--- config.mk ---
export PLATFORM = asap7
export DESIGN_NAME = md_sched_flat
export DESIGN_NICKNAME = d
export VERILOG_FILES = /design/src/rtl/md_sched_if.sv /design/src/rtl/md_sched.sv /design/src/flat_wrapper.sv
export SDC_FILE = /design/constraint.sdc
export NUM_CORES = 1
export LEC_CHECK = 0
export ABC_AREA = 1
export BUFFER_PORTS_ARGS = -buffer_cell BUFx2_ASAP7_75t_R
export CORE_UTILIZATION = 35
export CORNER = TC
export CTS_CLUSTER_DIAMETER = 15
export DETAILED_ROUTE_END_ITERATION = 6
export PLACE_DENSITY = 0.58
export SLEW_MARGIN = 20
export SYNTH_ARGS = -nofsm -noshare
export SYNTH_HDL_FRONTEND = slang
export SYNTH_SLANG_ARGS = --single-unit
--- constraint.sdc ---
# times in ps, capacitances in fF
create_clock -name clk -period 590 [get_ports clk]
set_clock_uncertainty 15 [all_clocks]
set_input_delay 118 -clock clk [delete_from_list [all_inputs] [get_ports clk]]
set_output_delay 118 -clock clk [all_outputs]
set_load 3 [all_outputs]
--- src/rtl/md_sched_if.sv ---
`default_nettype none
// ============================================================================
//  Module      : md_sched_if
//  Description : Issue / HI-LO access bundle between the MIPS pipeline and
//                the iterative multiply/divide sequencer.
//  Revision    : 1.0  initial release
// ============================================================================
interface md_sched_if #(
   parameter int W = 32
);
   logic         md_start;
   logic         md_op;
   logic [W-1:0] md_a;
   logic [W-1:0] md_b;
   logic         md_cancel;
   logic         mf_rd;
   logic         mt_we;
   logic         mt_sel;
   logic [W-1:0] mt_data;
   logic [W-1:0] hi;
   logic [W-1:0] lo;
   logic         md_busy;
   logic         md_done;
   logic         md_stall;

   // Pipeline side: issues ops and HI/LO accesses, observes results and stall.
   modport master (
      output md_start, md_op, md_a, md_b, md_cancel, mf_rd, mt_we, mt_sel, mt_data,
      input  hi, lo, md_busy, md_done, md_stall
   );

   // Sequencer side.
   modport slave (
      input  md_start, md_op, md_a, md_b, md_cancel, mf_rd, mt_we, mt_sel, mt_data,
      output hi, lo, md_busy, md_done, md_stall
   );
endinterface
`default_nettype wire

--- src/rtl/md_sched.sv ---
`default_nettype none
// ============================================================================
//  Module      : md_sched
//  Description : Iterative MULTU/DIVU sequencer owning HI/LO. One result bit
//                per cycle; raises md_stall on hazards while busy.
//                Optional macro MD_EARLY_OUT_EN: MULTU stops as soon as the
//                remaining multiplier bits are all zero.
//  Revision    : 1.0  initial release
// ============================================================================
module md_sched #(
   parameter int W  = 32,
   parameter int CW = 6
) (
   input wire        clk,
   input wire        rst,
   md_sched_if.slave bus
);

   localparam logic [0:0] c_IDLE = 1'b0;
   localparam logic [0:0] c_RUN  = 1'b1;

   logic [0:0]     r_state;
   logic [0:0]     w_state_nxt;
   logic           r_op;
   logic [CW-1:0]  r_cnt;
   logic [2*W-1:0] r_acc;
   logic [2*W-1:0] r_opa;
   logic [W-1:0]   r_opb;
   logic [W-1:0]   r_hi;
   logic [W-1:0]   r_lo;
   logic           r_done;

   logic           w_busy;
   logic           w_accept;
   logic           w_commit;
   logic           w_mt_wr;
   logic           w_last;
   logic           w_early;
   logic [W:0]     w_rem;
   logic           w_ge;
   logic [W-1:0]   w_diff;
   logic [2*W-1:0] w_acc_nxt;

`ifdef MD_EARLY_OUT_EN
   // Remaining multiplier bits above the one consumed this cycle are zero.
   assign w_early = ~r_op & (r_opb[W-1:1] == '0);
`else
   assign w_early = 1'b0;
`endif

   assign w_last = (r_cnt == CW'(1)) | w_early;

   // State register.
   always_ff @(posedge clk or negedge rst) begin
      if (!rst) r_state <= c_IDLE;
      else      r_state <= w_state_nxt;
   end

   // Next state: accept when idle, leave RUN on terminal count or flush.
   always_comb begin
      w_state_nxt = r_state;
      case (r_state)
         c_IDLE:  if (bus.md_start & ~bus.md_cancel) w_state_nxt = c_RUN;
         c_RUN:   if (bus.md_cancel | w_last)        w_state_nxt = c_IDLE;
         default: w_state_nxt = c_IDLE;
      endcase
   end

   // Control decode; a flush in the final cycle suppresses the commit.
   always_comb begin
      w_busy   = 1'b0;
      w_accept = 1'b0;
      w_commit = 1'b0;
      w_mt_wr  = 1'b0;
      case (r_state)
         c_IDLE: begin
            w_accept = bus.md_start & ~bus.md_cancel;
            w_mt_wr  = bus.mt_we;
         end
         c_RUN: begin
            w_busy   = 1'b1;
            w_commit = w_last & ~bus.md_cancel;
         end
         default: ;
      endcase
   end

   // One iteration: restoring-divide step (MSB first) or shift-add step (LSB first).
   always_comb begin
      w_rem  = r_acc[2*W-1:W-1];
      w_ge   = (w_rem >= {1'b0, r_opb});
      w_diff = w_rem[W-1:0] - r_opb;
      if (r_op)
         w_acc_nxt = w_ge ? {w_diff, r_acc[W-2:0], 1'b1} : {r_acc[2*W-2:0], 1'b0};
      else
         w_acc_nxt = r_acc + (r_opb[0] ? r_opa : '0);
   end

   // Datapath, counter and HI/LO; MT write and accept may share an edge.
   always_ff @(posedge clk or negedge rst) begin
      if (!rst) begin
         r_op   <= 1'b0;
         r_cnt  <= '0;
         r_acc  <= '0;
         r_opa  <= '0;
         r_opb  <= '0;
         r_hi   <= '0;
         r_lo   <= '0;
         r_done <= 1'b0;
      end else begin
         r_done <= w_commit;
         if (w_mt_wr) begin
            if (bus.mt_sel) r_hi <= bus.mt_data;
            else            r_lo <= bus.mt_data;
         end
         if (w_accept) begin
            r_op  <= bus.md_op;
            r_cnt <= CW'(W);
            r_opa <= {{W{1'b0}}, bus.md_a};
            r_opb <= bus.md_b;
            // Dividend sits in the low half and shifts up; product starts at zero.
            r_acc <= bus.md_op ? {{W{1'b0}}, bus.md_a} : '0;
         end else if (w_busy) begin
            if (bus.md_cancel | w_last) r_cnt <= '0;
            else                        r_cnt <= r_cnt - CW'(1);
            r_acc <= w_acc_nxt;
            if (!r_op) begin
               r_opa <= r_opa << 1;
               r_opb <= r_opb >> 1;
            end
            if (w_commit) begin
               r_hi <= w_acc_nxt[2*W-1:W];
               r_lo <= w_acc_nxt[W-1:0];
            end
         end
      end
   end

   assign bus.hi       = r_hi;
   assign bus.lo       = r_lo;
   assign bus.md_busy  = w_busy;
   assign bus.md_done  = r_done;
   assign bus.md_stall = w_busy & (bus.md_start | bus.mf_rd | bus.mt_we);

endmodule
`default_nettype wire

--- src/flat_wrapper.sv ---
// flat-port wrapper written by rule: the top's interface ports become plain ports
module md_sched_flat 
#(
   parameter int W  = 32,
   parameter int CW = 6
)
  (clk, rst, bus_md_start, bus_md_op, bus_md_a, bus_md_b, bus_md_cancel, bus_mf_rd, bus_mt_we, bus_mt_sel, bus_mt_data, bus_hi, bus_lo, bus_md_busy, bus_md_done, bus_md_stall);
  md_sched_if #(.W(W)) bus_i ();
  input wire clk;
  input wire rst;
  input wire logic [$bits(bus_i.md_start)-1:0] bus_md_start;
  input wire logic [$bits(bus_i.md_op)-1:0] bus_md_op;
  input wire logic [$bits(bus_i.md_a)-1:0] bus_md_a;
  input wire logic [$bits(bus_i.md_b)-1:0] bus_md_b;
  input wire logic [$bits(bus_i.md_cancel)-1:0] bus_md_cancel;
  input wire logic [$bits(bus_i.mf_rd)-1:0] bus_mf_rd;
  input wire logic [$bits(bus_i.mt_we)-1:0] bus_mt_we;
  input wire logic [$bits(bus_i.mt_sel)-1:0] bus_mt_sel;
  input wire logic [$bits(bus_i.mt_data)-1:0] bus_mt_data;
  output wire logic [$bits(bus_i.hi)-1:0] bus_hi;
  output wire logic [$bits(bus_i.lo)-1:0] bus_lo;
  output wire logic [$bits(bus_i.md_busy)-1:0] bus_md_busy;
  output wire logic [$bits(bus_i.md_done)-1:0] bus_md_done;
  output wire logic [$bits(bus_i.md_stall)-1:0] bus_md_stall;
  assign bus_i.md_start = bus_md_start;
  assign bus_i.md_op = bus_md_op;
  assign bus_i.md_a = bus_md_a;
  assign bus_i.md_b = bus_md_b;
  assign bus_i.md_cancel = bus_md_cancel;
  assign bus_i.mf_rd = bus_mf_rd;
  assign bus_i.mt_we = bus_mt_we;
  assign bus_i.mt_sel = bus_mt_sel;
  assign bus_i.mt_data = bus_mt_data;
  assign bus_hi = bus_i.hi;
  assign bus_lo = bus_i.lo;
  assign bus_md_busy = bus_i.md_busy;
  assign bus_md_done = bus_i.md_done;
  assign bus_md_stall = bus_i.md_stall;
  md_sched #(.W(W), .CW(CW)) u_core (.clk(clk), .rst(rst), .bus(bus_i));
endmodule
==> flow_summary.yaml, run 1 <==
route:
  route.final.wire_length_um: 10880
  route.vias.total: 27745
  ant_nets: 0
  first_pass_detailed_route_iteration_total: 4
  dr.first_iter.drc_count: 588
  vias_per_cell: 7.756
  routedWlPerCell_um: 3.042
  drc_errors: 0
die:
  fp.coreArea_um2: 1001
  design.portCount: 171
  rows: 117
  die_area_um2: 1141
  die_height_um: 33.77
  initial_util: 0.3529
  floorplan.die.width_um: 33.77
yosys:
  synth_sequential_area_ratio: 0.2499
  postSynthAreaPerCell_um2: 0.1207
  async_flop_share: 1.000
  netlist_top_cells_area: "DFFASRHQNx1_ASAP7_75t_R (25%), OAI21x1_ASAP7_75t_R (11%), NAND2x1_ASAP7_75t_R (11%)"
  ys_warn_count: 1
  ys.flop_type: "DFFASRHQNx1_ASAP7_75t_R"
  post_synth_instance_area_um2: 353.4
  synth.lib_cells_used.distinct: 42
  synth_largest_type_area_fraction: 0.2499
  syn-instance-count: 2928
  synth_largest_area_cell: "DFFASRHQNx1_ASAP7_75t_R"
  ys_seq_elements: 233
finish:
  fin_nets: 3381
  utilization: 0.3848
  antenna-diode-count: 0
  flow.area_growth_from_synthesis_pct: 9.032
  fillCellCount: 5289
  final_area_um2: 385.3
  post_route_cells_drive_above_1_share: 0.1888
power:
  ir_drop_mv: 3.352
  power.density_nw_per_um2: 10430
  leakagePower_uw: 0.2748
timing:
  final_max_slew_viol_count: 0
  fin_crit_ps: 556.0
  layout_worst_path_cycle_share: 0.9423
  worst_slack_ps: 34.04
  report.final.hold_viol_count: 0
  totalNegativeSetupSlack_ps: 0
  headroom_to_the_max_slew_limit: 0.2330
  grt_setup_unrepaired: "no"
  timing_worst_slew_pin_value_ps: 245.5
  timing.fmax_mhz: 1799
  timing.final.setup_violations: 0
clocking:
  postCtsSetupRepairBufs: 0
  htree_num_levels: 1
  numCtsBuffers: 16
  numClockSinks: 233
  tritoncts: "built"
  clock_tree.buffer_depth: 3
  cts_root_buffer: "BUFx8_ASAP7_75t_R"
  postCtsResizedCells: 0
  hold_buffers: 0
  clk_pin_slew_worst_paths_ps: 19
  clock_latency_at_the_later_pin_of_the_worst_skew_pair_ps: 91
global_route:
  grt_usage: 0.1112
  grt_pass1_wl_um: 15430
  grt_overflow_total: 0
  grt_start_max_net_pins: 114
  grt_pass1_vias: 23544
place:
  gpl.final_weighted_congestion: 0.6444
  dpl_worst_slack_ps: 62.53
  detailed_place.area_um2: 378.7
  numPortBuffers: 170
  hpwl_um: 9020
worst_setup_path:
  critical_path_slowest_stage_cell: "DFFASRHQNx1_ASAP7_75t_R"
  cpMostUsedCell: "NAND2x1_ASAP7_75t_R"
  start_kind: "flip-flop"
  worstPathBufferInverterCount: 2
  critPathArrivalTime_ps: 601
  cp_top_family: "simple AND/OR/NAND/NOR gates"
  crit_path_max_fanout: 24
  critical_path.endpoint_type: "flip-flop"
  worstPathRequired_ps: 635
  internal_reg_to_reg_setup_slack_ps: 34
  crit_path_cell_trace: "BUFx10 -> NOR2x1 -> XOR2x2 -> NAND2x1 -> NOR2x1 -> NAND2x1 -> NOR2x1 -> NAND2x1 -> AOI21x1 -> INVx1 -> NAND3x1 -> NAND2x1 -> OAI21x1 -> OAI21x1"
  worstSetupPathType: "reg2reg"
  critical-path-max-stage-delay_ps: 99
status:
  outcome: "finished, final reports clean"
flow_run:
  max_capacitance_violation_total: 0
worst_hold_path:
  timing.hold.worst.class: "in2async"
==> cell usage in the layout (no fill, tap or decap), types with 14 or more instances in the layout <==
cell type / netlist / layout
AND2x2_ASAP7_75t_R: 52 / 52
AND3x1_ASAP7_75t_R: 44 / 44
AO21x1_ASAP7_75t_R: 104 / 104
AO221x1_ASAP7_75t_R: 41 / 41
AO22x1_ASAP7_75t_R: 16 / 16
AO32x1_ASAP7_75t_R: 39 / 39
AOI21x1_ASAP7_75t_R: 309 / 309
AOI22x1_ASAP7_75t_R: 50 / 50
BUFx16f_ASAP7_75t_R: 0 / 14
BUFx2_ASAP7_75t_R: 82 / 172
BUFx3_ASAP7_75t_R: 7 / 21
BUFx6f_ASAP7_75t_R: 6 / 15
DFFASRHQNx1_ASAP7_75t_R: 233 / 233
INVx1_ASAP7_75t_R: 403 / 401
NAND2x1_ASAP7_75t_R: 427 / 427
NAND2x2_ASAP7_75t_R: 14 / 14
NAND3x1_ASAP7_75t_R: 19 / 19
NOR2x1_ASAP7_75t_R: 386 / 386
NOR2x2_ASAP7_75t_R: 20 / 20
OA21x2_ASAP7_75t_R: 68 / 68
OAI21x1_ASAP7_75t_R: 338 / 338
OR2x2_ASAP7_75t_R: 14 / 14
TIEHIx1_ASAP7_75t_R: 1 / 233
XNOR2x2_ASAP7_75t_R: 24 / 24
XOR2x2_ASAP7_75t_R: 172 / 172
==> cell type report <==
cell class                      count  area [µm²]  share of cell area
Tap cell                          293       8.544             0.02218
Multi-Input combinational cell   2171       236.6              0.6140
Timing Repair Buffer              207       16.75             0.04348
Clock inverter                      7       1.371            0.003557
Tie cell                          233       10.19             0.02645
Inverter                          413       18.30             0.04749
Sequential cell                   233       88.33              0.2292
Clock buffer                       20       5.234             0.01359
==> worst register-to-register path, stage delays in order, from the launching register on <==
cell and delay [ps]:
DFFASRHQNx1_ASAP7_75t_R 99, BUFx10_ASAP7_75t_R 48, NOR2x1_ASAP7_75t_R 67, XOR2x2_ASAP7_75t_R 45, NAND2x1_ASAP7_75t_R 35, NOR2x1_ASAP7_75t_R 35, NAND2x1_ASAP7_75t_R 33, NOR2x1_ASAP7_75t_R 25
NAND2x1_ASAP7_75t_R 21, AOI21x1_ASAP7_75t_R 17, INVx1_ASAP7_75t_R 18, NAND3x1_ASAP7_75t_R 12, NAND2x1_ASAP7_75t_R 15, OAI21x1_ASAP7_75t_R 21, OAI21x1_ASAP7_75t_R 19
==> report_power, final <==
group          total (µW)  leakage (µW)  switching, µW  internal (µW)
sequential            796        0.0384            189            607
combinational        2830         0.227           1770           1070
clock                 386       0.00899            193            193
==> metal layers <==
metal  up-vias  track usage  wire [µm]
M3        1685       0.2188       5128
M6           0            0          0
M7           -            0          0
M2       15901       0.2775       4257
M5           0      0.01472        208
M1       10012            -          -
M4         147      0.03127       1288
==> per-stage QoR <==
stage	hold WS, ps	std cells	total power [µW]
3_3_place_gp	48.79	3550	3619
4_1_cts	16.02	3577	4009
5_1_grt	17.14	3577	4163
2_1_floorplan	45.38	3160	3186
6_report	18.07	3577	4017
3_5_place_dp	49.40	3550	3620
==> Yosys cell counts (2+ instances only) <==
| library cell | number |
|---|---|
| XNOR2x2_ASAP7_75t_R | 24 |
| BUFx6f_ASAP7_75t_R | 6 |
| OR2x2_ASAP7_75t_R | 14 |
| BUFx4_ASAP7_75t_R | 2 |
| AO32x1_ASAP7_75t_R | 39 |
| NAND2x2_ASAP7_75t_R | 14 |
| DFFASRHQNx1_ASAP7_75t_R | 233 |
| BUFx5_ASAP7_75t_R | 2 |
| BUFx3_ASAP7_75t_R | 7 |
| AND2x2_ASAP7_75t_R | 52 |
| OAI22x1_ASAP7_75t_R | 4 |
| OA22x2_ASAP7_75t_R | 5 |
| AOI21x1_ASAP7_75t_R | 309 |
| XOR2x2_ASAP7_75t_R | 172 |
| AND3x1_ASAP7_75t_R | 44 |
| NOR2x2_ASAP7_75t_R | 20 |
| NAND3x1_ASAP7_75t_R | 19 |
| INVx1_ASAP7_75t_R | 403 |
| AO221x1_ASAP7_75t_R | 41 |
| MAJx2_ASAP7_75t_R | 3 |
| NOR2x1_ASAP7_75t_R | 386 |
| XNOR2x1_ASAP7_75t_R | 2 |
| AOI22x1_ASAP7_75t_R | 50 |
| AO21x1_ASAP7_75t_R | 104 |
| NAND2x1_ASAP7_75t_R | 427 |
| AND4x1_ASAP7_75t_R | 2 |
| OR3x1_ASAP7_75t_R | 3 |
| NOR3x1_ASAP7_75t_R | 7 |
| AO22x1_ASAP7_75t_R | 16 |
| OAI21x1_ASAP7_75t_R | 338 |
| FAx1_ASAP7_75t_R | 2 |
| BUFx4f_ASAP7_75t_R | 4 |
| INVx2_ASAP7_75t_R | 9 |
| BUFx2_ASAP7_75t_R | 82 |
| XOR2x1_ASAP7_75t_R | 3 |
| OA21x2_ASAP7_75t_R | 68 |
| BUFx12f_ASAP7_75t_R | 7 |
==> cells by family after synthesis <==
logic type | synth area share
and+or+nand+nor | 0.2556
adders and majority gates | 0.002269
xor gates and xnor gates | 0.09143
buffers and inverters | 0.08046
other | 0.0001238
DFF | 0.2499
AOI/OAI and AO/OA | 0.3201
==> final timing paths <==
path / endpoint / start / depth (start not counted)
worst max-delay path: u_core.bus.hi[17] / u_core.r_opb[0] / 14
worst min register to register: u_core.r_opa[31] / u_core.r_opa[31] / 1
max in group asynchronous: u_core.bus.hi[30] / rst / 2
worst max register to register: u_core.bus.hi[17] / u_core.r_opb[0] / 14
min in group clk: u_core.bus.lo[30] / bus_mt_data[30] / 3
worst min-delay path: u_core.r_opb[22] / rst / 1
==> flip-flops by register name (all words and copies together), names as in the netlist <==
| signal | cells |
|---|---|
| u_core.bus.lo | 32 |
| u_core.r_cnt | 6 |
| u_core.bus.hi | 32 |
| u_core.r_opb | 32 |
| u_core.r_state | 1 |
| u_core.r_acc | 64 |
| u_core.r_opa | 64 |
| u_core.bus.md_done | 1 |
| u_core.r_op | 1 |
No activity file was read; power rests on OpenSTA's default activity.
==> run 2: changes to the inputs <==
==> constraint.sdc (replaced) <==
# times in ps, capacitances in fF
create_clock -name clk -period 590 [get_ports clk]
set_clock_uncertainty 15 [all_clocks]
set_input_delay 59 -clock clk [delete_from_list [all_inputs] [get_ports clk]]
set_output_delay 59 -clock clk [all_outputs]
set_load 3 [all_outputs]
==> flow_summary.yaml, run 2 (synthesized netlist as in run 1, its figures left out) <==
worst_setup_path:
  cpMostUsedCell: "OAI21x1_ASAP7_75t_R"
  critical-path-max-stage-delay_ps: 89
  start_kind: "flip-flop"
  worstPathBufferInverterCount: 2
  crit_path_max_fanout: 32
  critical_path.endpoint_type: "flip-flop"
  worstSetupPathType: "reg2reg"
  critical_path_slowest_stage_cell: "DFFASRHQNx1_ASAP7_75t_R"
  crit_path_cell_trace: "BUFx10 -> NOR2x1 -> XOR2x2 -> NAND2x1 -> NOR2x1 -> NAND2x1 -> NOR2x1 -> NAND2x1 -> INVx1 -> OAI21x1 -> AOI21x1 -> OAI21x1 -> OAI21x1 -> OAI21x1"
  critPathArrivalTime_ps: 617
  cp_top_family: "simple AND/OR/NAND/NOR gates"
  worstPathRequired_ps: 637
place:
  numPortBuffers: 170
  gpl.final_weighted_congestion: 0.6594
  dpl_worst_slack_ps: 65.98
  detailed_place.area_um2: 378.9
  placed_cells: 3551
  hpwl_um: 8954
clocking:
  hold_buffers: 175
  postCtsSetupRepairBufs: 0
  numCtsBuffers: 16
  clock_latency_at_the_later_pin_of_the_worst_skew_pair_ps: 92
  tritoncts: "built"
  htree_num_levels: 1
  clock_tree.buffer_depth: 3
  clk_pin_slew_worst_paths_ps: 20
  postCtsResizedCells: 0
  cts_root_buffer: "BUFx8_ASAP7_75t_R"
  numClockSinks: 233
worst_hold_path:
  timing.hold.worst.class: "in2reg"
timing:
  timing_worst_slew_pin_value_ps: 282.2
  timing.final.setup_violations: 0
  final_max_slew_viol_count: 0
  fin_crit_ps: 570.2
  layout_worst_path_cycle_share: 0.9664
  totalNegativeSetupSlack_ps: 0
  grt_setup_unrepaired: "no"
  report.final.hold_viol_count: 0
  headroom_to_the_max_slew_limit: 0.1181
  worst_slack_ps: 19.80
  timing.fmax_mhz: 1754
die:
  rows: 117
  design.portCount: 171
  die_area_um2: 1141
  floorplan.die.width_um: 33.77
  die_height_um: 33.77
  initial_util: 0.3529
  fp.coreArea_um2: 1001
finish:
  fin_nets: 3566
  post_route_cells_drive_above_1_share: 0.2323
  final-instance-count-excl-fill: 3763
  final_area_um2: 400.8
  commonest_non_fill_non_tap_cells_in_the_layout: "NAND2x1_ASAP7_75t_R (427), INVx1_ASAP7_75t_R (401), NOR2x1_ASAP7_75t_R (386), BUFx2_ASAP7_75t_R (349), OAI21x1_ASAP7_75t_R (338)"
  mostFrequentLayoutCell: "NAND2x1_ASAP7_75t_R"
  flow.area_growth_from_synthesis_pct: 13.43
  reg.largest.list: "u_core.r_acc: 64 flops, u_core.r_opa: 64 flops"
  antenna-diode-count: 0
global_route:
  grt_pass1_vias: 24475
  grt_start_max_net_pins: 114
  grt_usage: 0.1116
  grt_pass1_wl_um: 15600
  grt_overflow_total: 0
power:
  power.density_nw_per_um2: 10160
  ir_drop_mv: 3.406
  leakagePower_uw: 0.2924
route:
  route.vias.total: 28439
  drc_errors: 0
  routedWlPerCell_um: 2.904
  route.final.wire_length_um: 10930
  first_pass_detailed_route_iteration_total: 4
  dr.first_iter.drc_count: 484
  ant_nets: 0
  vias_per_cell: 7.558
flow_run:
  max_capacitance_violation_total: 0
status:
  outcome: "finished, final reports clean"
run 2: cell types whose count changed in the layout (fill, tap and decap cells not counted), sizes merged:
cell	before	now
INV	417	419
CKINVDC	3	1
BUF	227	413
run 2: worst paths after layout:
check | from | endpoint | slack (ps) | cells after the start
worst min-delay path | bus_md_b[0] | u_core.r_opb[0] | 4 | 3
worst min register to register | u_core.r_opa[7] | u_core.r_opa[7] | 50 | 1
min in group asynchronous | rst | u_core.r_acc[63] | 9 | 5
max in group asynchronous | rst | u_core.bus.lo[6] | 381 | 7
worst max-delay path | u_core.r_opb[0] | u_core.bus.hi[21] | 20 | 14
worst max register to register | u_core.r_opb[0] | u_core.bus.hi[21] | 20 | 14
run 2: per-stage QoR:
| stage | util | total power (µW) | hold WS, ps |
|---|---|---|---|
| after floorplan | - | 3186 | 22.84 |
| after global placement | 0.3784 | 3636 | 41.92 |
| after detailed placement | 0.3784 | 3637 | 41.79 |
| after CTS | 0.3976 | 4054 | 0.2057 |
| after global routing | 0.4003 | 4221 | 0.6896 |
| final | 0.4003 | 4071 | 3.676 |
run 2: area by class of cell:
cell class	instances	area, µm²
clock buffers	21	5.570
clock inverters	7	0.8894
fillers	5362	600.5
inverters	413	18.30
multi-input cells	2171	236.6
flip-flops and latches	233	88.33
well taps	293	8.544
tie cells	233	10.19
repair buffers	392	32.44
run 2: worst register-to-register path, stage by stage, from the launching register on:
cell                     delay (ps)
DFFASRHQNx1_ASAP7_75t_R          89
BUFx10_ASAP7_75t_R               45
NOR2x1_ASAP7_75t_R               78
XOR2x2_ASAP7_75t_R               45
NAND2x1_ASAP7_75t_R              34
NOR2x1_ASAP7_75t_R               34
NAND2x1_ASAP7_75t_R              38
NOR2x1_ASAP7_75t_R               25
NAND2x1_ASAP7_75t_R              21
INVx1_ASAP7_75t_R                15
OAI21x1_ASAP7_75t_R              10
AOI21x1_ASAP7_75t_R              13
OAI21x1_ASAP7_75t_R              20
OAI21x1_ASAP7_75t_R              35
OAI21x1_ASAP7_75t_R              23
run 2: power by group:
part | leakage, µW | internal, µW | switching [µW]
Sequential | 0.0384 | 608 | 186
Combinational | 0.244 | 1100 | 1790
Clock | 0.00944 | 204 | 192
run 2: layer usage:
metal | GRT usage | wire, µm | vias to the layer above
M7 | 0 | 0 | -
M6 | 0 | 0 | 0
M5 | 0.01776 | 246 | 0
M4 | 0.02757 | 1155 | 155
M3 | 0.2184 | 5143 | 1675
M2 | 0.2807 | 4383 | 16225
M1 | - | - | 10384
==> run 3: changes to the inputs <==
- CORE_UTILIZATION: 35 -> 50
- PLACE_DENSITY: 0.58 -> 0.75
==> flow_summary.yaml, run 3 (synthesized netlist as in run 1, its figures left out) <==
status:
  outcome: "finished, final reports clean"
finish:
  post_route_cells_drive_above_1_share: 0.2283
  antenna-diode-count: 0
  mostFrequentLayoutCell: "NAND2x1_ASAP7_75t_R"
  fin_nets: 3548
  final_area_um2: 396.1
  flow.area_growth_from_synthesis_pct: 12.08
  commonest_non_fill_non_tap_cells_in_the_layout: "NAND2x1_ASAP7_75t_R (427), INVx1_ASAP7_75t_R (401), NOR2x1_ASAP7_75t_R (386), OAI21x1_ASAP7_75t_R (338), BUFx2_ASAP7_75t_R (338)"
  reg.largest.list: "u_core.r_acc: 64 flops, u_core.r_opa: 64 flops"
clocking:
  cts_root_buffer: "BUFx8_ASAP7_75t_R"
  numCtsBuffers: 16
  tritoncts: "built"
  clock_tree.buffer_depth: 3
  numClockSinks: 233
  postCtsResizedCells: 0
  clk_pin_slew_worst_paths_ps: 20
  clock_latency_at_the_later_pin_of_the_worst_skew_pair_ps: 91
  htree_num_levels: 1
global_route:
  m3_usage: 0.2784
  grt_overflow_total: 0
  grt_usage: 0.1425
  grt_pass1_wl_um: 14520
  grt_pass1_vias: 24571
  grt_most_used_layer: "M2"
  global_route.usage.m4: 0.04222
  grt_start_max_net_pins: 114
  grt_util_m2: 0.3542
route:
  route.vias.total: 28658
  first_pass_detailed_route_iteration_total: 7
  vias_per_cell: 7.750
  dr.first_iter.drc_count: 629
  ant_nets: 0
  routedWlPerCell_um: 2.688
  drc_errors: 0
  route.final.wire_length_um: 9940
worst_setup_path:
  critical_path.endpoint_type: "flip-flop"
  critPathArrivalTime_ps: 562
  crit_path_max_fanout: 15
  worstSetupPathType: "reg2reg"
  worstPathRequired_ps: 641
  start_kind: "flip-flop"
die:
  floorplan.die.width_um: 28.58
  die_height_um: 28.58
  rows: 98
  initial_util: 0.5037
  design.portCount: 171
  fp.coreArea_um2: 701.6
  die_area_um2: 817.0
power:
  ir_drop_mv: 4.011
  power.density_nw_per_um2: 10160
  leakagePower_uw: 0.2868
timing:
  final_max_slew_viol_count: 0
  report.final.hold_viol_count: 0
  layout_worst_path_cycle_share: 0.8651
  timing_worst_slew_pin_value_ps: 234.2
  timing.fmax_mhz: 1959
  totalNegativeSetupSlack_ps: 0
  headroom_to_the_max_slew_limit: 0.2681
  timing.final.setup_violations: 0
  fin_crit_ps: 510.4
  grt_setup_unrepaired: "no"
place:
  gpl.final_weighted_congestion: 0.6924
  numPortBuffers: 170
  detailed_place.area_um2: 376.7
  hpwl_um: 8035
flow_run:
  max_capacitance_violation_total: 0
worst_hold_path:
  timing.hold.worst.class: "in2reg"
==> run 3: layout make-up <==
class                      count  area [µm²]
tie                          233       10.19
clock inverter                 5      0.6415
clock buffer                  23       5.919
multi-input combinational   2171       236.6
tap                          246       7.173
inverter                     413       18.30
fill                        3898       305.5
sequential                   233       88.33
timing repair buffer         374       28.93
==> run 3: final timing paths <==
path                             startpoint           endpoint  slack [ps]  cells after the start
setup reg to reg            u_core.r_opb[0]  u_core.bus.hi[27]          80                     15
hold reg to reg            u_core.r_opa[30]   u_core.r_opa[30]          50                      1
setup / recovery            u_core.r_opb[0]  u_core.bus.hi[27]          80                     15
hold / removal                  bus_md_a[7]    u_core.r_opa[7]           1                      4
min in group asynchronous               rst   u_core.bus.hi[6]           9                      4
max in group asynchronous               rst   u_core.r_acc[31]         423                      5
==> run 3: critical path, cell delays in order, from the launching register on <==
cell	delay, ps
DFFASRHQNx1_ASAP7_75t_R	58
BUFx6f_ASAP7_75t_R	27
BUFx6f_ASAP7_75t_R	25
NOR2x1_ASAP7_75t_R	35
XOR2x2_ASAP7_75t_R	41
NAND2x1_ASAP7_75t_R	26
NOR2x1_ASAP7_75t_R	36
NAND2x1_ASAP7_75t_R	35
NOR2x1_ASAP7_75t_R	28
NAND2x1_ASAP7_75t_R	27
INVx1_ASAP7_75t_R	15
OAI21x1_ASAP7_75t_R	13
NAND3x1_ASAP7_75t_R	13
AOI21x1_ASAP7_75t_R	21
OAI21x1_ASAP7_75t_R	30
NAND2x1_ASAP7_75t_R	20
==> run 3: routing by layer <==
metal	up-vias	routed length [µm]
M7	-	0
M6	0	12
M5	10	243
M4	195	1551
M3	2402	4638
M2	15706	3493
M1	10345	-
==> run 3: repair_timing <==
action | 4_1_cts | 5_1_grt
hold buffers | 166 | 1
setup buffers | 0 | 0
endpoints found under the hold margin | 205 | 1
==> run 3: power by group <==
part | internal, µW | leakage, µW | total, µW | switching [µW]
combinational | 1070 | 0.239 | 2830 | 1760
clock | 213 | 0.00967 | 401 | 188
sequential | 608 | 0.0384 | 791 | 183
==> run 3: through the flow <==
stage | utilization | instances | hold WS (ps) | power (µW) | setup WS [ps]
3_5_place_dp | 0.5370 | 3499 | 49.36 | 3569 | 96.78
2_1_floorplan | - | 3160 | 22.84 | 3186 | 141.1
5_1_grt | 0.5645 | 3698 | 0.1182 | 4140 | 72.50
6_report | 0.5645 | 3698 | 0.9890 | 4022 | 79.60
3_3_place_gp | 0.5370 | 3499 | 48.64 | 3557 | 97.27
4_1_cts | 0.5636 | 3693 | 0.3771 | 3986 | 91.66
